$ cat config.mk
export PLATFORM = ihp-sg13g2
export DESIGN_NAME = bk_seq_arb_flat
export DESIGN_NICKNAME = d
export VERILOG_FILES = /design/src/rtl/bk_seq_pkg.sv /design/src/rtl/bk_seq_arb_if.sv /design/src/rtl/bk_seq_arb_bk_16.sv /design/src/rtl/bk_seq_arb_rr_arb.sv /design/src/rtl/bk_seq_arb.sv /design/src/flat_wrapper.sv
export SDC_FILE = /design/constraint.sdc
export NUM_CORES = 1
export LEC_CHECK = 0
export ABC_AREA = 1
export BUFFER_PORTS_ARGS = -buffer_cell sg13g2_buf_2
export CAP_MARGIN = 20
export CORE_MARGIN = 20
export CORE_UTILIZATION = 35
export CTS_BUF_LIST = sg13g2_buf_16
export DETAILED_ROUTE_END_ITERATION = 8
export SETUP_SLACK_MARGIN = 0.02
export SYNTH_ARGS = -nofsm -noshare
export SYNTH_HDL_FRONTEND = slang
export SYNTH_SLANG_ARGS = --single-unit
$ cat constraint.sdc
create_clock -name clk -period 2.27 [get_ports clk]
set_input_delay 0.454 -clock clk [delete_from_list [all_inputs] [get_ports clk]]
set_output_delay 0.454 -clock clk [all_outputs]
set_load 0.03 [all_outputs]
$ cat src/rtl/bk_seq_pkg.sv
// Shared types and constants for the sequential multi-word Brent-Kung add/sub scheduler.
package bk_seq_pkg;

  typedef enum logic [1:0] {
    IDLE = 2'd0,
    ADD  = 2'd1,
    RESP = 2'd2
  } state_e;

  localparam int unsigned WORD_W    = 16;
  localparam int unsigned ID_W      = 2;
  localparam int unsigned MAX_WORDS = 8;
  localparam int unsigned IDX_W     = 3;

endpackage

$ cat src/rtl/bk_seq_arb_if.sv
// Requester/response bundle for bk_seq_arb; req_sub exists only when BK_SEQ_SUB_EN is defined.
interface bk_seq_arb_if
  import bk_seq_pkg::*;
#(
  parameter int unsigned NREQ  = 2,
  parameter int unsigned WORDS = 4
);
  localparam int unsigned W = WORD_W * WORDS;

  logic [NREQ-1:0]   req_valid;
  logic [NREQ-1:0]   req_ready;
  logic [NREQ*W-1:0] req_a;
  logic [NREQ*W-1:0] req_b;
  logic [NREQ-1:0]   req_cin;
`ifdef BK_SEQ_SUB_EN
  logic [NREQ-1:0]   req_sub;
`endif
  logic              rsp_valid;
  logic              rsp_ready;
  logic [ID_W-1:0]   rsp_id;
  logic [W-1:0]      rsp_sum;
  logic              rsp_cout;
  logic              busy;

  modport master (
    output req_valid, req_a, req_b, req_cin, rsp_ready,
`ifdef BK_SEQ_SUB_EN
    output req_sub,
`endif
    input  req_ready, rsp_valid, rsp_id, rsp_sum, rsp_cout, busy
  );

  modport slave (
    input  req_valid, req_a, req_b, req_cin, rsp_ready,
`ifdef BK_SEQ_SUB_EN
    input  req_sub,
`endif
    output req_ready, rsp_valid, rsp_id, rsp_sum, rsp_cout, busy
  );

endinterface

$ cat src/rtl/bk_seq_arb_bk_16.sv
// 16-bit Brent-Kung parallel-prefix adder with carry in/out (purely combinational).
module bk_16 (
  input  logic [15:0] a_i,
  input  logic [15:0] b_i,
  input  logic        ci_i,
  output logic [15:0] sum_c_o,
  output logic        cout_c_o
);

  logic [15:0] hs;
  logic [15:0] gg;
  logic [15:0] pp;

  always_comb begin
    hs    = a_i ^ b_i;
    gg    = a_i & b_i;
    pp    = hs;
    // fold carry-in into bit 0 so every prefix G includes it
    gg[0] = gg[0] | (pp[0] & ci_i);
    for (int lvl = 0; lvl < 4; lvl++) begin
      for (int i = (2 << lvl) - 1; i < 16; i += (2 << lvl)) begin
        gg[i] = gg[i] | (pp[i] & gg[i - (1 << lvl)]);
        pp[i] = pp[i] & pp[i - (1 << lvl)];
      end
    end
    for (int lvl = 2; lvl >= 0; lvl--) begin
      for (int i = 3 * (1 << lvl) - 1; i < 16; i += (2 << lvl)) begin
        gg[i] = gg[i] | (pp[i] & gg[i - (1 << lvl)]);
        pp[i] = pp[i] & pp[i - (1 << lvl)];
      end
    end
    sum_c_o  = hs ^ {gg[14:0], ci_i};
    cout_c_o = gg[15];
  end

endmodule

$ cat src/rtl/bk_seq_arb_rr_arb.sv
// Combinational round-robin arbiter: first valid requester at or after ptr_i wins.
module rr_arb
  import bk_seq_pkg::*;
#(
  parameter int unsigned NREQ = 2
) (
  input  logic [NREQ-1:0] valid_i,
  input  logic [ID_W-1:0] ptr_i,
  output logic [NREQ-1:0] gnt_c_o,
  output logic [ID_W-1:0] gnt_id_c_o
);

  logic        found;
  int unsigned cand;

  always_comb begin
    gnt_c_o    = '0;
    gnt_id_c_o = '0;
    found      = 1'b0;
    cand       = 0;
    for (int unsigned off = 0; off < NREQ; off++) begin
      cand = (32'(ptr_i) + off) % NREQ;
      for (int unsigned i = 0; i < NREQ; i++) begin
        if (!found && (i == cand) && valid_i[i]) begin
          found      = 1'b1;
          gnt_c_o[i] = 1'b1;
          gnt_id_c_o = ID_W'(i);
        end
      end
    end
  end

endmodule

$ cat src/rtl/bk_seq_arb.sv
// Round-robin multi-word add/sub scheduler sharing one bk_16 across NREQ requesters.
// Optional subtract mode enabled by defining BK_SEQ_SUB_EN.
module bk_seq_arb
  import bk_seq_pkg::*;
#(
  parameter int unsigned WORDS = 4,
  parameter int unsigned NREQ  = 2
) (
  input logic         clk,
  input logic         rst,
  bk_seq_arb_if.slave bus
);

  localparam int unsigned W = WORD_W * WORDS;

  state_e            state_q, state_d;
  logic [IDX_W-1:0]  idx_q, idx_d;
  logic              carry_q, carry_d;
  logic [ID_W-1:0]   ptr_q, ptr_d;
  logic [ID_W-1:0]   id_q, id_d;
  logic [W-1:0]      a_q, a_d;
  logic [W-1:0]      b_q, b_d;
  logic [W-1:0]      sum_q, sum_d;
  logic              rsp_valid_q;
  logic              busy_q;
`ifdef BK_SEQ_SUB_EN
  logic              sub_q, sub_d;
  logic              sub_sel;
`endif

  logic [NREQ-1:0]   gnt;
  logic [ID_W-1:0]   gnt_id;
  logic              accept;
  logic [W-1:0]      a_sel;
  logic [W-1:0]      b_sel;
  logic              cin_sel;
  logic [WORD_W-1:0] add_a;
  logic [WORD_W-1:0] b_word;
  logic [WORD_W-1:0] add_b;
  logic [WORD_W-1:0] add_s;
  logic              add_co;

  rr_arb #(.NREQ(NREQ)) u_arb (
    .valid_i    (bus.req_valid),
    .ptr_i      (ptr_q),
    .gnt_c_o    (gnt),
    .gnt_id_c_o (gnt_id)
  );

  assign bus.req_ready = ((state_q == IDLE) && !rst) ? gnt : '0;
  assign accept        = |bus.req_ready;

  // one-hot mux of the winning requester's operands
  always_comb begin
    a_sel   = '0;
    b_sel   = '0;
    cin_sel = 1'b0;
`ifdef BK_SEQ_SUB_EN
    sub_sel = 1'b0;
`endif
    for (int unsigned i = 0; i < NREQ; i++) begin
      if (bus.req_ready[i]) begin
        a_sel   = bus.req_a[i*W +: W];
        b_sel   = bus.req_b[i*W +: W];
        cin_sel = bus.req_cin[i];
`ifdef BK_SEQ_SUB_EN
        sub_sel = bus.req_sub[i];
`endif
      end
    end
  end

  // current word slice feeding the shared adder
  always_comb begin
    add_a  = '0;
    b_word = '0;
    for (int unsigned w = 0; w < WORDS; w++) begin
      if (idx_q == IDX_W'(w)) begin
        add_a  = a_q[w*WORD_W +: WORD_W];
        b_word = b_q[w*WORD_W +: WORD_W];
      end
    end
`ifdef BK_SEQ_SUB_EN
    add_b = b_word ^ {WORD_W{sub_q}};
`else
    add_b = b_word;
`endif
  end

  bk_16 u_add (
    .a_i      (add_a),
    .b_i      (add_b),
    .ci_i     (carry_q),
    .sum_c_o  (add_s),
    .cout_c_o (add_co)
  );

  always_comb begin
    state_d = state_q;
    idx_d   = idx_q;
    carry_d = carry_q;
    ptr_d   = ptr_q;
    id_d    = id_q;
    a_d     = a_q;
    b_d     = b_q;
    sum_d   = sum_q;
`ifdef BK_SEQ_SUB_EN
    sub_d   = sub_q;
`endif
    case (state_q)
      IDLE: begin
        if (accept) begin
          a_d     = a_sel;
          b_d     = b_sel;
          id_d    = gnt_id;
          idx_d   = '0;
`ifdef BK_SEQ_SUB_EN
          sub_d   = sub_sel;
          carry_d = sub_sel | cin_sel;
`else
          carry_d = cin_sel;
`endif
          ptr_d   = (gnt_id == ID_W'(NREQ - 1)) ? '0 : gnt_id + ID_W'(1);
          state_d = ADD;
        end
      end
      ADD: begin
        for (int unsigned w = 0; w < WORDS; w++) begin
          if (idx_q == IDX_W'(w)) begin
            sum_d[w*WORD_W +: WORD_W] = add_s;
          end
        end
        carry_d = add_co;
        if (idx_q == IDX_W'(WORDS - 1)) begin
          state_d = RESP;
        end else begin
          idx_d = idx_q + IDX_W'(1);
        end
      end
      RESP: begin
        if (bus.rsp_ready) begin
          state_d = IDLE;
        end
      end
      default: state_d = IDLE;
    endcase
  end

  always_ff @(posedge clk) begin
    if (rst) begin
      state_q     <= IDLE;
      idx_q       <= '0;
      carry_q     <= 1'b0;
      ptr_q       <= '0;
      id_q        <= '0;
      a_q         <= '0;
      b_q         <= '0;
      sum_q       <= '0;
      rsp_valid_q <= 1'b0;
      busy_q      <= 1'b0;
`ifdef BK_SEQ_SUB_EN
      sub_q       <= 1'b0;
`endif
    end else begin
      state_q     <= state_d;
      idx_q       <= idx_d;
      carry_q     <= carry_d;
      ptr_q       <= ptr_d;
      id_q        <= id_d;
      a_q         <= a_d;
      b_q         <= b_d;
      sum_q       <= sum_d;
      rsp_valid_q <= (state_d == RESP);
      busy_q      <= (state_d != IDLE);
`ifdef BK_SEQ_SUB_EN
      sub_q       <= sub_d;
`endif
    end
  end

  assign bus.rsp_valid = rsp_valid_q;
  assign bus.rsp_id    = id_q;
  assign bus.rsp_sum   = sum_q;
  assign bus.rsp_cout  = carry_q;
  assign bus.busy      = busy_q;

endmodule

$ cat src/flat_wrapper.sv
// flat-port wrapper written by rule: the top's interface ports become plain ports
module bk_seq_arb_flat import bk_seq_pkg::*;
#(
  parameter int unsigned WORDS = 4,
  parameter int unsigned NREQ  = 2
)
  (clk, rst, bus_req_valid, bus_req_a, bus_req_b, bus_req_cin, bus_rsp_ready, bus_req_ready, bus_rsp_valid, bus_rsp_id, bus_rsp_sum, bus_rsp_cout, bus_busy);
  bk_seq_arb_if #(.NREQ(NREQ), .WORDS(WORDS)) bus_i ();
  input logic clk;
  input logic rst;
  input wire logic [$bits(bus_i.req_valid)-1:0] bus_req_valid;
  input wire logic [$bits(bus_i.req_a)-1:0] bus_req_a;
  input wire logic [$bits(bus_i.req_b)-1:0] bus_req_b;
  input wire logic [$bits(bus_i.req_cin)-1:0] bus_req_cin;
  input wire logic [$bits(bus_i.rsp_ready)-1:0] bus_rsp_ready;
  output wire logic [$bits(bus_i.req_ready)-1:0] bus_req_ready;
  output wire logic [$bits(bus_i.rsp_valid)-1:0] bus_rsp_valid;
  output wire logic [$bits(bus_i.rsp_id)-1:0] bus_rsp_id;
  output wire logic [$bits(bus_i.rsp_sum)-1:0] bus_rsp_sum;
  output wire logic [$bits(bus_i.rsp_cout)-1:0] bus_rsp_cout;
  output wire logic [$bits(bus_i.busy)-1:0] bus_busy;
  assign bus_i.req_valid = bus_req_valid;
  assign bus_i.req_a = bus_req_a;
  assign bus_i.req_b = bus_req_b;
  assign bus_i.req_cin = bus_req_cin;
  assign bus_i.rsp_ready = bus_rsp_ready;
  assign bus_req_ready = bus_i.req_ready;
  assign bus_rsp_valid = bus_i.rsp_valid;
  assign bus_rsp_id = bus_i.rsp_id;
  assign bus_rsp_sum = bus_i.rsp_sum;
  assign bus_rsp_cout = bus_i.rsp_cout;
  assign bus_busy = bus_i.busy;
  bk_seq_arb #(.WORDS(WORDS), .NREQ(NREQ)) u_core (.clk(clk), .rst(rst), .bus(bus_i));
endmodule
== Word level (Yosys, flattened, before mapping) ==
Index checks and enable logic that the tools add are counted.
Word-level totals
  bits of input ports: 263
  register bits after elaboration: 203
  logic and storage cells: 153
  output and inout port bits: 71
Operators by class
  muxes and demuxes: 34
  equal/unequal tests: 9
  $add $sub $neg: 3
  reduce and logical (&&, ||, !) cells: 26
  bitwise logic cells: 68
Operator list (count)
  64-bit two-way mux: 4
  16-bit two-way mux: 8
  32-bit logical NOT: 2
  1-bit AND: 38
  16-bit XOR: 2
  1-bit bitwise OR: 27
  16-bit AND: 1
  2-bit two-way mux: 6
  2-bit AND reduction: 6
  1-bit two-way mux: 11
  1-bit logical AND: 8
  3-bit by 2-bit == test with 1-bit output (second input constant): 2
  3-bit two-way mux: 2
  2-bit one-hot mux with 3 select lines: 1
  3-bit one-hot mux with 2 select lines: 1
  2-bit by 1-bit == test with 1-bit output (second input constant): 2
  2-bit == test (second input constant): 2
  1-bit logical NOT: 4
  2-bit nonzero test: 2
  3-bit by 1-bit adder with 3-bit output (second input constant): 1
  3-bit by 1-bit == test with 1-bit output (second input constant): 1
  3-bit logical NOT: 1
  3-bit AND reduction: 1
  1-bit adder (second input constant): 2
  5 further kinds: 5

== Longest topological paths before layout ==
Gate-level depths: netlist of the first run.
  word-level depth: 21
  gate-level depth with buffers: 36
  depth with buffers taken out: 34

== By module ==
From an unflattened synthesis of the first run, not the netlist that was laid out.
Second synthesis, totals
  cell total of the unflattened synthesis: 1515
  area total of the unflattened synthesis: 22222.2 µm²
Modules (own cells, without submodules)
  bk_seq_arb: cells an instance 1417, seq. area each 9944.7 µm², area an instance 21258.7 µm², instances 1
  bk_16: cells an instance 90, seq. area each 0.0 µm², area an instance 887.2 µm², instances 1
  rr_arb: cells an instance 8, seq. area each 0.0 µm², area an instance 76.2 µm², instances 1

== Worst setup path before layout of the first run ==
No wires, ideal clock.
  path kind: register to register
  start: register u_core.idx_q[1]
  end: register u_core.sum_q[15] (netlist: u_core.bus.rsp_sum[15])
  data required time: 2.144 ns
  arrival time: 2.178 ns
  library setup time: 0.126 ns
  period minus slack after synthesis: 2.305 ns
  path buffers: 2
  setup slack: -0.035 ns
  cell stages (with the launch flop): 36
  cells stage by stage: dfrbpq_1 -> buf_8 -> nand2_1 -> nor2b_2 -> buf_8 -> nand2_1 -> o21ai_1 -> nor2_1 -> nand2_1 -> nand2_2 -> o21ai_1 -> nand2_1 -> nand2_2 -> nand2_1 -> nand2_2 -> nand2_2 -> nand2_2 -> nand2_2 -> nand2_2 -> nand2_2 -> nand2_2 -> nand2_2 -> nand2_2 -> nand2_2 -> nand2_2 -> nand2_2 -> nand2_2 -> nand2_2 -> nand3_1 -> nand3_1 -> nand3_1 -> nand3_1 -> nand2_1 -> nand2_1 -> nand2_2 -> a21oi_1
On the way
  cells in the longest elaborated chain, start to end: 21
  elaborated cells between the ends (all ways): 54
  those cells by class: eq/ne: 3; mux: 8; bitwise: 41; reduce/logical: 2
RTL lines
  start, declared: RTL line bk_seq_arb.sv:17  | logic [IDX_W-1:0] idx_q, idx_d;
  start signal, assigned: RTL line bk_seq_arb.sv:166  | idx_q <= idx_d;
  3-bit logical NOT: RTL line bk_seq_arb.sv:78, bk_seq_arb.sv:129
  16-bit two-way mux (4 in a row): RTL line bk_seq_arb.sv:78  | if (idx_q == IDX_W'(w)) begin
  16-bit XOR: RTL line bk_seq_arb_bk_16.sv:15  | hs = a_i ^ b_i;
  1-bit AND: RTL line bk_seq_arb_bk_16.sv:19  | gg[0] = gg[0] | (pp[0] & ci_i);
  1-bit bitwise OR: RTL line bk_seq_arb_bk_16.sv:19
  1-bit AND: RTL line bk_seq_arb_bk_16.sv:22  | gg[i] = gg[i] | (pp[i] & gg[i - (1 << lvl)]);
  1-bit bitwise OR: RTL line bk_seq_arb_bk_16.sv:22
  1-bit AND: RTL line bk_seq_arb_bk_16.sv:22
  [... 2 more ...]
  1-bit bitwise OR: RTL line bk_seq_arb_bk_16.sv:22
  1-bit AND: RTL line bk_seq_arb_bk_16.sv:28  | gg[i] = gg[i] | (pp[i] & gg[i - (1 << lvl)]);
  1-bit bitwise OR: RTL line bk_seq_arb_bk_16.sv:28
  1-bit AND: RTL line bk_seq_arb_bk_16.sv:28
  1-bit bitwise OR: RTL line bk_seq_arb_bk_16.sv:28
  1-bit AND: RTL line bk_seq_arb_bk_16.sv:28
  1-bit bitwise OR: RTL line bk_seq_arb_bk_16.sv:28
  16-bit XOR: RTL line bk_seq_arb_bk_16.sv:32  | sum_c_o = hs ^ {gg[14:0], ci_i};
  end signal, assigned: RTL line bk_seq_arb.sv:172  | sum_q <= sum_d;
  end, declared: RTL line bk_seq_arb.sv:23  | logic [W-1:0] sum_q, sum_d;
Parallel ways exist; a longest one is shown, timed or not.
A chain may end at the register's enable or synchronous reset.

== Worst setup path in the final report of the first run ==
  start: register u_core.idx_q[2]
  end: register u_core.carry_q (netlist: u_core.bus.rsp_cout)
On the way
  cells in the longest elaborated chain, start to end: 17
  elaborated cells between the ends (all ways): 58
  those cells by class: eq/ne: 3; mux: 9; bitwise: 45; reduce/logical: 1
RTL lines
  3-bit logical NOT: RTL line bk_seq_arb.sv:78
  16-bit two-way mux (4 in a row): RTL line bk_seq_arb.sv:78
  16-bit XOR: RTL line bk_seq_arb_bk_16.sv:15
  1-bit AND: RTL line bk_seq_arb_bk_16.sv:19
  1-bit bitwise OR: RTL line bk_seq_arb_bk_16.sv:19
  1-bit AND: RTL line bk_seq_arb_bk_16.sv:22
  1-bit bitwise OR: RTL line bk_seq_arb_bk_16.sv:22
  1-bit AND: RTL line bk_seq_arb_bk_16.sv:22
  1-bit bitwise OR: RTL line bk_seq_arb_bk_16.sv:22
  1-bit AND: RTL line bk_seq_arb_bk_16.sv:22
  1-bit bitwise OR: RTL line bk_seq_arb_bk_16.sv:22
  1-bit AND: RTL line bk_seq_arb_bk_16.sv:22
  1-bit bitwise OR *: RTL line bk_seq_arb_bk_16.sv:22
  1-bit one-hot mux with 2 select lines *: RTL line bk_seq_arb.sv:110  | case (state_q)
  end signal, assigned: RTL line bk_seq_arb.sv:167  | carry_q <= carry_d;
  end, declared: RTL line bk_seq_arb.sv:18  | logic carry_q, carry_d;
Every way passes the cells marked *; elsewhere a longest branch is shown, timed or not.

==> results.md, run 1 <==
* Most frequent CP cell: nand2_2
* CP max stage cell: dfrbpq_2
* Core Rows at 58
* Final nets at 2,051
* Vias in the first global route at 10,363
* Pre-CTS WS at -0.1659 ns
* Hold Vio Cnt, Final at 0
* Tapcells at 0
* DR WL/cell at 29.32 microns
* Hold path depth at 2
* Peak supply drop at 12.00 mV
* Mux share of post-synthesis cell area at 0
* Sequential share of the synthesized area at 0.5555
* Final Skew at 0.004060 ns
* Worst r2r dst: u_core.bus.rsp_cout
* Setup-failing EPs final at 21
* Pins over their fanout limit at 0
* Finished Layout Cells at 1,790
* Aggregate global-route resource usage at 0.09641
* Pwr dens at 380.9 mW/mm^2
* Failing checks: negative setup slack
* Die width at 265.1 microns
* Reg2reg setup slack at -0.24 ns
* Max_cap viols at 0
* Endpoint class of the critical path: register
* Clock sinks at 201
* DR iter-0 viols at 566
* Critical path's largest stage delay at 0.20 ns
* Routed vias/inst at 5.573
* Max clock buf depth at 3
* Status: finished, violations left
* Metal4 routed wirelength at 1.630 mm
* CTS clk-pin slew, worst paths at 0.02 ns
* Relative slew slack at 0.8280
* Max Freq at 0.3991 GHz
* Synth unique cells at 30
* Synthesized area at 0.01773 sq mm
* P&R area growth vs syn at 41.96%
* Min-delay src: u_core.a_q[26]
* H-tree levels at 2
* Worst setup margin at -0.2357 ns
* Simple-Gate Fraction of Synth Area at 0.1238
* Total congestion overflow at 0
* WP data arrival at 2.63 ns
* Remaining DRCs at 0
* Largest family of logic cells by synthesized area: compound AO/OA/AOI/OAI gates
* Worst Hold End: u_core.a_q[26]
* Final WL at 52.48 mm
* HP Class: reg2reg
* First-pass GRT wire length at 76.14 mm
* Number of synthesis warnings at 1
* I/O Buffers at 332
* Hpwl dp at 43.25 mm
* CTS tree: built
* I/O Pins at 334
* Starting density of the core at 0.3601
* Routed vias at 9,976
* Tcrit/Tclk final at 1.104
* Root Buffer: buf_16
* Req. time, crit path at 2.39 ns
* Metal3 WL at 24.26 mm
* Critical path origin: u_core.idx_q[2]
* Synth Instances at 1,082
* Die area at 0.07028 sq mm
* Worst r2r path cells at 35
* Worst-margin pin slew at 0.4312 ns
* Worst-path fanout max at 5
* Largest net degree at the start of global routing at 9
* Layout Utilization at 0.5112
* Metal2 wire length at 26.58 mm
* Post-Place Cells at 1,712
* Lkg Pwr at 1648 nW
* Yosys reg bits at 201
* Reg2Reg Launch Point: u_core.idx_q[2]
* Die Ht at 265.1 microns
* Minimum clock period at 2.506 ns
* Syn avg cell area at 16.39 sq um
* Routed Antenna Nets at 0
* Compound-gate portion of the synthesized area at 0.2500
* Setup crit start kind: register
* Number of diodes at 0
* DR pass1 iterations at 4
* Gpl congestion at 0.6109
* Initial antenna violation count at 0
* Unrepaired setup endpoints after global routing: yes
* Share of cells above drive strength 1 at 0.2648
* Post-synthesis xor/xnor area fraction at 0.02047
* Worst-Skew Late Latency at 0.25 ns
* Type of the worst setup path: reg2reg
* Max Slew Vio Count at 0
* Top layer in use: Metal4
* Fin Hold WS at 0.3076 ns
* Core area at 0.04925 sq mm
* CTS Buf Count at 31
critical path: cells and delay by family, from the launching register on:
family	cells	cell delay [ns]
buffers and inverters	4	0.36
AOI/OAI and AO/OA	3	0.16
and+or+nand+nor	28	1.64
DFF	1	0.20
report_power, final:
part	internal, mW	switching [mW]	total (mW)
sequential	5.09	0.0995	5.19
clock	2.18	1.07	3.25
combinational	0.468	0.682	1.15
Yosys cell counts:
master    count  area, sq um
buf_1        90        653.2
buf_2         2        18.14
tielo         1        7.258
a22oi_1     172         1866
nor2b_1       2        18.14
and2_1        3        27.22
inv_2         1        7.258
xnor2_1      12        174.2
tiehi         1        7.258
nand3b_1      1        12.70
nor2b_2       1        12.70
nand2b_1      3        27.22
nor2_1       20        145.2
a21oi_1     202         1833
inv_1        25        136.1
buf_8         2        47.17
dfrbpq_1    201         9847
o21ai_1      73        662.3
nand2_2      19        206.8
nor3_2        1        16.33
nand2_1     204         1481
a21oi_2       1        14.52
xor2_1       13        188.7
buf_4         1        14.52
a21o_1        1        12.70
nor3_1        2        18.14
nor2_2        2        21.77
nand3_1      22        199.6
or2_1         1        9.072
a221oi_1      3        43.55
what timing repair did:
item,4_1_cts,5_1_grt
endpoints found under the hold margin,0,0
hold buffers,0,0
setup buffers,56,13
pin swaps,11,14
setup endpoints to repair,21,42
gates resized for setup,8,50
through the flow:
| step | total power [mW] | setup TNS (ns) | cell area [sq um] |
|---|---|---|---|
| after CTS | 9.543 | -1.610 | 24960 |
| after floorplan | 5.738 | 0 | 19220 |
| final | 9.588 | -3.040 | 25170 |
| after global placement | 6.247 | -0.7030 | 22970 |
| after global routing | 9.874 | -7.914 | 25170 |
| after detailed placement | 6.266 | -1.977 | 22970 |
how the worst max path moves through the flow:
| stage | endpoint | cells after the start |
|---|---|---|
| floorplan | u_core.bus.rsp_sum[15] | 36 |
| global placement | u_core.bus.rsp_sum[30] | 32 |
| detailed placement | u_core.bus.rsp_sum[62] | 24 |
| CTS | u_core.bus.rsp_sum[30] | 34 |
| global route | u_core.bus.rsp_cout | 33 |
| finish | u_core.bus.rsp_cout | 35 |
metal layers:
metal,track usage,vias to the layer above
Metal5,0,-
Metal3,0.1602,207
Metal1,-,5237
Metal4,0.004138,0
Metal2,0.2283,4532
layout make-up:
type / instances / area [sq um]
fillers: 2866 / 24080
flip-flops and latches: 201 / 9852
multi-input cells: 758 / 7200
repair buffers: 568 / 4959
clock buffers: 34 / 1542
tie cells: 202 / 1466
inverters: 26 / 150.6
clock inverters: 1 / 5.443
placed cells by master, fill, tap and decap left out, drive strengths merged:
master	instances
a21o	1
a21oi	203
a221oi	3
a22oi	172
and2	3
buf	602
dfrbpq	201
inv	27
nand2	223
nand2b	3
nand3	22
nand3b	1
nor2	22
nor2b	3
nor3	3
o21ai	73
or2	1
tiehi	201
tielo	1
xnor2	12
xor2	13
logic make-up after synthesis:
| kind of cell | count (synthesis) |
|---|---|
| AO/OA/AOI/OAI | 452 |
| XOR/XNOR | 25 |
| buffers and inverters | 121 |
| flip-flops | 201 |
| other | 2 |
| AND/OR/NAND/NOR | 281 |
flip-flops by register name (all words and copies together) (netlist names):
name	flops
u_core.state_q	2
u_core.bus.rsp_cout	1
u_core.ptr_q	1
u_core.bus.rsp_sum	64
u_core.idx_q	3
u_core.a_q	64
u_core.bus.rsp_id	1
u_core.bus.busy	1
u_core.b_q	64
No activity file was read; power rests on OpenSTA's default activity.
==> run 2: changes to the inputs <==
- CORE_ASPECT_RATIO: not set -> 0.5
- CORE_MARGIN: 20 -> not set
- REMOVE_ABC_BUFFERS: not set -> 1
==> results.md, run 2 (same netlist as run 1, synthesis figures left out) <==
* Root Buffer: buf_16 (unchanged)
* Worst-Skew Late Latency at 0.25 ns (about the same)
* Post-Place Cells at 1,735 (was 1,712)
* Final WL at 50.00 mm (was 52.48 mm)
* GR peak layer: Metal2 (unchanged)
* Die Ht at 194.2 microns (was 265.1 microns)
* DR WL/cell at 26.93 microns (was 29.32 microns)
* GR Metal2 Demand/Resource at 0.2527 (was 0.2283)
* Max Freq at 0.3701 GHz (was 0.3991 GHz)
* DR iter-0 viols at 501 (was 566)
* Routed vias/inst at 5.443 (was 5.573)
* Final nets at 2,118 (was 2,051)
* Gpl congestion at 0.5092 (was 0.6109)
* Clock sinks at 201 (unchanged)
* Most frequent CP cell: nand2_2 (unchanged)
* Die width at 353.3 microns (was 265.1 microns)
* CTS tree: built (unchanged)
* Total power at 9.590 mW (was 9.588 mW)
* Pwr dens at 374.7 mW/mm^2 (was 380.9 mW/mm^2)
* Critical path's largest stage delay at 0.20 ns (about the same)
* P&R area growth vs syn at 44.31% (was 41.96%)
* Worst setup margin at -0.4323 ns (was -0.2357 ns)
* Setup-failing EPs final at 30 (was 21)
* Tcrit/Tclk final at 1.190 (was 1.104)
* Relative slew slack at 0.8255 (was 0.8280)
* Worst-margin pin slew at 0.4376 ns (was 0.4312 ns)
* Share of cells above drive strength 1 at 0.2526 (was 0.2648)
* Worst-path fanout max at 4 (was 5)
* Leading cell type in the layout, fill and taps excluded: buf_2 (unchanged)
* Finished Layout Cells at 1,857 (was 1,790)
* Aggregate global-route resource usage at 0.09152 (was 0.09641)
* First-pass GRT wire length at 73.14 mm (was 76.14 mm)
* Most frequent cells in the layout: 359 x buf_2, 262 x buf_1, 201 x tiehi (was 355 x buf_2, 201 x tiehi, 199 x buf_1)
* Placed inst area at 0.02314 sq mm (was 0.02297 sq mm)
* Failing checks: negative setup slack (unchanged)
* Status: finished, violations left (unchanged)
* Number of diodes at 0 (unchanged)
* Routed Antenna Nets at 0 (unchanged)
* I/O Pins at 334 (unchanged)
* Vias in the first global route at 10,212 (was 10,363)
* HP Class: reg2reg (unchanged)
* Cell area after layout at 0.02559 sq mm (was 0.02517 sq mm)
* Routed vias at 10,108 (was 9,976)
* WP data arrival at 2.83 ns (was 2.63 ns)
* Metal4 usage at 0.006253 (was 0.004138)
* Largest net degree at the start of global routing at 9 (unchanged)
* CTS clk-pin slew, worst paths at 0.03 ns (was 0.02 ns)
* Minimum clock period at 2.702 ns (was 2.506 ns)
* Peak supply drop at 9.000 mV (was 12.00 mV)
* Setup crit start kind: register (unchanged)
* Type of the worst setup path: reg2reg (unchanged)
* CP max stage cell: dfrbpq_2 (unchanged)
* H-tree levels at 2 (unchanged)
* Remaining DRCs at 0 (unchanged)
* Lkg Pwr at 1606 nW (was 1648 nW)
* Hold Vio Cnt, Final at 0 (unchanged)
* Pins over their fanout limit at 0 (unchanged)
* Starting density of the core at 0.3601 (about the same)
* Total congestion overflow at 0 (unchanged)
* CTS Buf Count at 31 (unchanged)
* I/O Buffers at 332 (unchanged)
* Die area at 0.06861 sq mm (was 0.07028 sq mm)
* Initial antenna violation count at 0 (unchanged)
* Endpoint class of the critical path: register (unchanged)
* Tapcells at 0 (unchanged)
* Metal3 Use GR at 0.1244 (was 0.1602)
* DR pass1 iterations at 4 (unchanged)
* Core Rows at 41 (was 58)
* Worst r2r path cells at 36 (was 35)
* Max clock buf depth at 3 (unchanged)
* Unrepaired setup endpoints after global routing: yes (unchanged)
* Max Slew Vio Count at 0 (unchanged)
* Max_cap viols at 0 (unchanged)
* Core area at 0.04925 sq mm (about the same)
* Hpwl dp at 39.78 mm (was 43.25 mm)
* Hold path depth at 2 (unchanged)
* Final Skew at 0.007154 ns (was 0.004060 ns)
* Req. time, crit path at 2.40 ns (was 2.39 ns)
[run 2: worst paths after layout]
| kind | start | slack (ns) | to |
|---|---|---|---|
| worst max register to register | u_core.idx_q[0] | -0.43 | u_core.bus.rsp_sum[15] |
| worst min-delay path | u_core.b_q[43] | 0.30 | u_core.b_q[43] |
| worst max-delay path | u_core.idx_q[0] | -0.43 | u_core.bus.rsp_sum[15] |
| worst min register to register | u_core.b_q[43] | 0.30 | u_core.b_q[43] |
[run 2: power by group]
part | internal [mW] | switching, mW
Clock | 2.18 | 1.08
Combinational | 0.473 | 0.678
Sequential | 5.09 | 0.0876
[run 2: repair_timing]
action	4_1_cts	5_1_grt
pin swaps	13	23
hold buffers	0	0
setup endpoints to repair	25	46
gates resized for setup	17	41
setup buffers	107	17
[run 2: final cells by class]
| type | count | area [sq um] |
|---|---|---|
| fillers | 2917 | 23650 |
| flip-flops and latches | 201 | 9852 |
| multi-input cells | 758 | 7151 |
| repair buffers | 635 | 5425 |
| clock buffers | 34 | 1542 |
| tie cells | 202 | 1466 |
| inverters | 26 | 150.6 |
| clock inverters | 1 | 5.443 |
[run 2: per-layer routing]
layer   share of wire  routed length (microns)  up-vias
Metal2           0.59                    29710     4478
Metal4          0.040                     2016        2
Metal1              -                        -     5365
Metal5        0.00028                       14        -
Metal3           0.37                    18260      263
[run 2: critical path, delay by kind of cell (launching register included)]
family          cells  cell delay (ns)
compound gates      3             0.29
buf+inv             4             0.37
flops               1             0.20
simple gates       29             1.73
[run 2: per-stage QoR]
stage / setup TNS (ns) / utilization / hold slack (ns) / setup slack, ns
6_report: -7.824 / 0.5197 / 0.3022 / -0.4323
5_1_grt: -13.51 / 0.5197 / 0.3191 / -0.6458
4_1_cts: -5.782 / 0.5181 / 0.3031 / -0.2333
3_5_place_dp: -5.396 / 0.4698 / 0.2951 / -0.3616
3_3_place_gp: -3.079 / 0.4698 / 0.2924 / -0.2257
2_1_floorplan: -657.25 / - / 0.2766 / -4.969
==> run 3: changes to the inputs <==
- CORE_UTILIZATION: 35 -> 47
- PLACE_DENSITY: not set -> 0.78
==> results.md, run 3 (same netlist as run 1, synthesis figures left out) <==
* Status: finished, violations left (unchanged)
* Failing checks: negative setup slack (unchanged)
* Relative slew slack at 0.8343 (was 0.8255)
* Routed vias at 10,521 (was 10,108)
* Max Freq at 0.3587 GHz (was 0.3701 GHz)
* Crit. path cell count at 32 (was 36)
* # fillers at 1,690 (was 2,917)
* Initial antenna violation count at 0 (unchanged)
* Sequential share of power at 0.542 (was 0.540)
* I/O Buffers at 332 (unchanged)
* Hold path depth at 2 (unchanged)
* Core Rows at 35 (was 41)
* Worst-Skew Late Latency at 0.25 ns (about the same)
* Share of power burned in combinational logic at 0.118 (was 0.120)
* Setup-failing EPs final at 33 (was 30)
* Final WL at 49.90 mm (was 50.00 mm)
* Tcrit/Tclk final at 1.228 (was 1.190)
* I/O Pins at 334 (unchanged)
* Switching share of power at 0.1936 (was 0.1927)
* Metal4 usage at 0.005749 (was 0.006253)
* GR Metal2 Demand/Resource at 0.3338 (was 0.2527)
* Worst setup margin at -0.5178 ns (was -0.4323 ns)
* Unrepaired setup endpoints after global routing: yes (unchanged)
* Die width at 309.7 microns (was 353.3 microns)
* Leading cell type in the layout, fill and taps excluded: buf_2 (unchanged)
* Max Slew Vio Count at 0 (unchanged)
* Psw at 1.851 mW (was 1.848 mW)
* Tapcells at 0 (unchanged)
* Peak supply drop at 16.46 mV (was 9.000 mV)
* CTS clk-pin slew, worst paths at 0.02 ns (was 0.03 ns)
* Fin Hold WS at 0.3039 ns (was 0.3022 ns)
* Final Skew at 0.008528 ns (was 0.007154 ns)
* Reg2reg setup slack at -0.52 ns (was -0.43 ns)
* Share of cells above drive strength 1 at 0.2536 (was 0.2526)
* Routed Antenna Nets at 0 (unchanged)
* Sequential cell area at 0.009852 sq mm (unchanged)
* WP data arrival at 2.91 ns (was 2.83 ns)
* Aggregate global-route resource usage at 0.1158 (was 0.09152)
* Largest net degree at the start of global routing at 9 (unchanged)
* Pins over their fanout limit at 0 (unchanged)
* Routed vias/inst at 5.852 (was 5.443)
* CTS tree: built (unchanged)
* Worst-path fanout max at 5 (was 4)
* Type of the worst setup path: reg2reg (unchanged)
* Starting density of the core at 0.4891 (was 0.3601)
* CTS Buf Count at 31 (unchanged)
* Critical path's largest stage delay at 0.21 ns (was 0.20 ns)
* Clk pwr share at 0.340 (about the same)
* Most frequent CP cell: nand2_2 (unchanged)
* Remaining DRCs at 0 (unchanged)
* Reg2Reg Launch Point: u_core.idx_q[1] (was u_core.idx_q[0])
* Hpwl dp at 39.70 mm (was 39.78 mm)
* GR peak layer: Metal2 (unchanged)
* DR iter-0 viols at 709 (was 501)
* Worst r2r path cells at 32 (was 36)
* Total congestion overflow at 0 (unchanged)
* Metal3 Use GR at 0.1492 (was 0.1244)
* Die Ht at 172.4 microns (was 194.2 microns)
* Pwr dens at 381.2 mW/mm^2 (was 374.7 mW/mm^2)
* Root Buffer: buf_16 (unchanged)
* DR pass1 iterations at 5 (was 4)
* First-pass GRT wire length at 73.50 mm (was 73.14 mm)
* DR WL/cell at 27.75 microns (was 26.93 microns)
* Number of diodes at 0 (unchanged)
* Footprint of the multi-input gates at 0.007167 sq mm (was 0.007151 sq mm)
* Worst path buffer plus inverter count at 6 (was 4)
* HP Class: reg2reg (unchanged)
* Gpl congestion at 0.5187 (was 0.5092)
* H-tree levels at 2 (unchanged)
* Worst r2r dst: u_core.bus.rsp_sum[45] (was u_core.bus.rsp_sum[15])
* Max_cap viols at 0 (unchanged)
* Hold Vio Cnt, Final at 0 (unchanged)
* Min-delay src: u_core.b_q[13] (was u_core.b_q[43])
* Minimum clock period at 2.788 ns (was 2.702 ns)
* Req. time, crit path at 2.39 ns (was 2.40 ns)
* Core area at 0.03626 sq mm (was 0.04925 sq mm)
* Vias in the first global route at 10,254 (was 10,212)
* Clock sinks at 201 (unchanged)
* Max clock buf depth at 3 (unchanged)
* Internal at 7.709 mW (was 7.740 mW)
* Worst Hold End: u_core.b_q[13] (was u_core.b_q[43])
* CP max stage cell: dfrbpq_2 (unchanged)
* Lkg Pwr at 871.4 nW (was 1606 nW)
* Most frequent cells in the layout: 346 x buf_2, 220 x buf_1, 201 x tiehi (was 359 x buf_2, 262 x buf_1, 201 x tiehi)
* Endpoint class of the critical path: register (unchanged)
* Die area at 0.05338 sq mm (was 0.06861 sq mm)
* Crit-path leading delay family: simple AND/OR/NAND/NOR gates (unchanged)
* Worst-margin pin slew at 0.4154 ns (was 0.4376 ns)
* Total power at 9.560 mW (was 9.590 mW)
* P&R area growth vs syn at 41.44% (was 44.31%)
* Final nets at 2,059 (was 2,118)
* Setup crit start kind: register (unchanged)
run 3: cell types whose count changed in the layout (fill, tap and decap cells not counted), moves of 3 or more:
| cell | change |
|---|---|
| nand2_2 | +3 |
| nand2_1 | -3 |
| buf_8 | -5 |
| buf_2 | -13 |
| buf_1 | -42 |
run 3: stage by stage:
stage	cells	instance area, sq um	TNS (ns)	utilization	setup WS (ns)
CTS	1795	24870	-5.199	0.6858	-0.2697
floorplan	1187	18450	-657.25	-	-4.969
global placement	1727	23010	-1.431	0.6347	-0.1223
detailed placement	1727	23010	-3.678	0.6347	-0.2781
global route	1798	25080	-14.41	0.6917	-0.6250
finish	1798	25080	-10.46	0.6917	-0.5178
run 3: repair_timing:
action                     in CTS  in global routing
setup buffers                  33                 11
pin swaps                      12                 15
hold buffers                    0                  0
setup endpoints to repair      25                 41
resized for setup              17                 40
run 3: final cells by class:
class                           count  area share
Sequential cell                   201      0.3928
Multi-Input combinational cell    758      0.2857
Clock buffer                       34     0.06149
Timing Repair Buffer              576      0.1953
Clock inverter                      1   0.0002170
Tie cell                          202     0.05845
Inverter                           26    0.006004
run 3: power by group through the flow:
| stage | sequential [mW] | clock (mW) | combinational [mW] |
|---|---|---|---|
| 2_1_floorplan | 5.23 | 0 | 0.501 |
| 3_3_place_gp | 5.21 | 0 | 0.993 |
| 3_5_place_dp | 5.21 | 0 | 1.03 |
| 4_1_cts | 5.18 | 3.26 | 1.07 |
| 5_1_grt | 5.19 | 3.39 | 1.24 |
| 6_report | 5.18 | 3.25 | 1.13 |
run 3: worst max-delay path by stage:
stage	to	start
detailed placement	u_core.bus.rsp_sum[31]	u_core.idx_q[0]
floorplan	u_core.idx_q[1]	rst
CTS	u_core.bus.rsp_cout	u_core.idx_q[0]
finish	u_core.bus.rsp_sum[45]	u_core.idx_q[1]
global route	u_core.bus.rsp_sum[45]	u_core.idx_q[1]
global placement	u_core.bus.rsp_sum[15]	u_core.idx_q[0]
run 3: metal layers:
layer | wire (microns) | up-vias
Metal5 | 50 | -
Metal4 | 3143 | 5
Metal3 | 17380 | 475
Metal2 | 29330 | 4798
Metal1 | - | 5243
run 3: worst register-to-register path: cells and delay by family (launching register included):
kind,cells,stage delay (ns)
buffers and inverters,6,0.53
DFF,1,0.21
xor gates and xnor gates,2,0.30
AOI/OAI and AO/OA,2,0.23
and+or+nand+nor,22,1.39
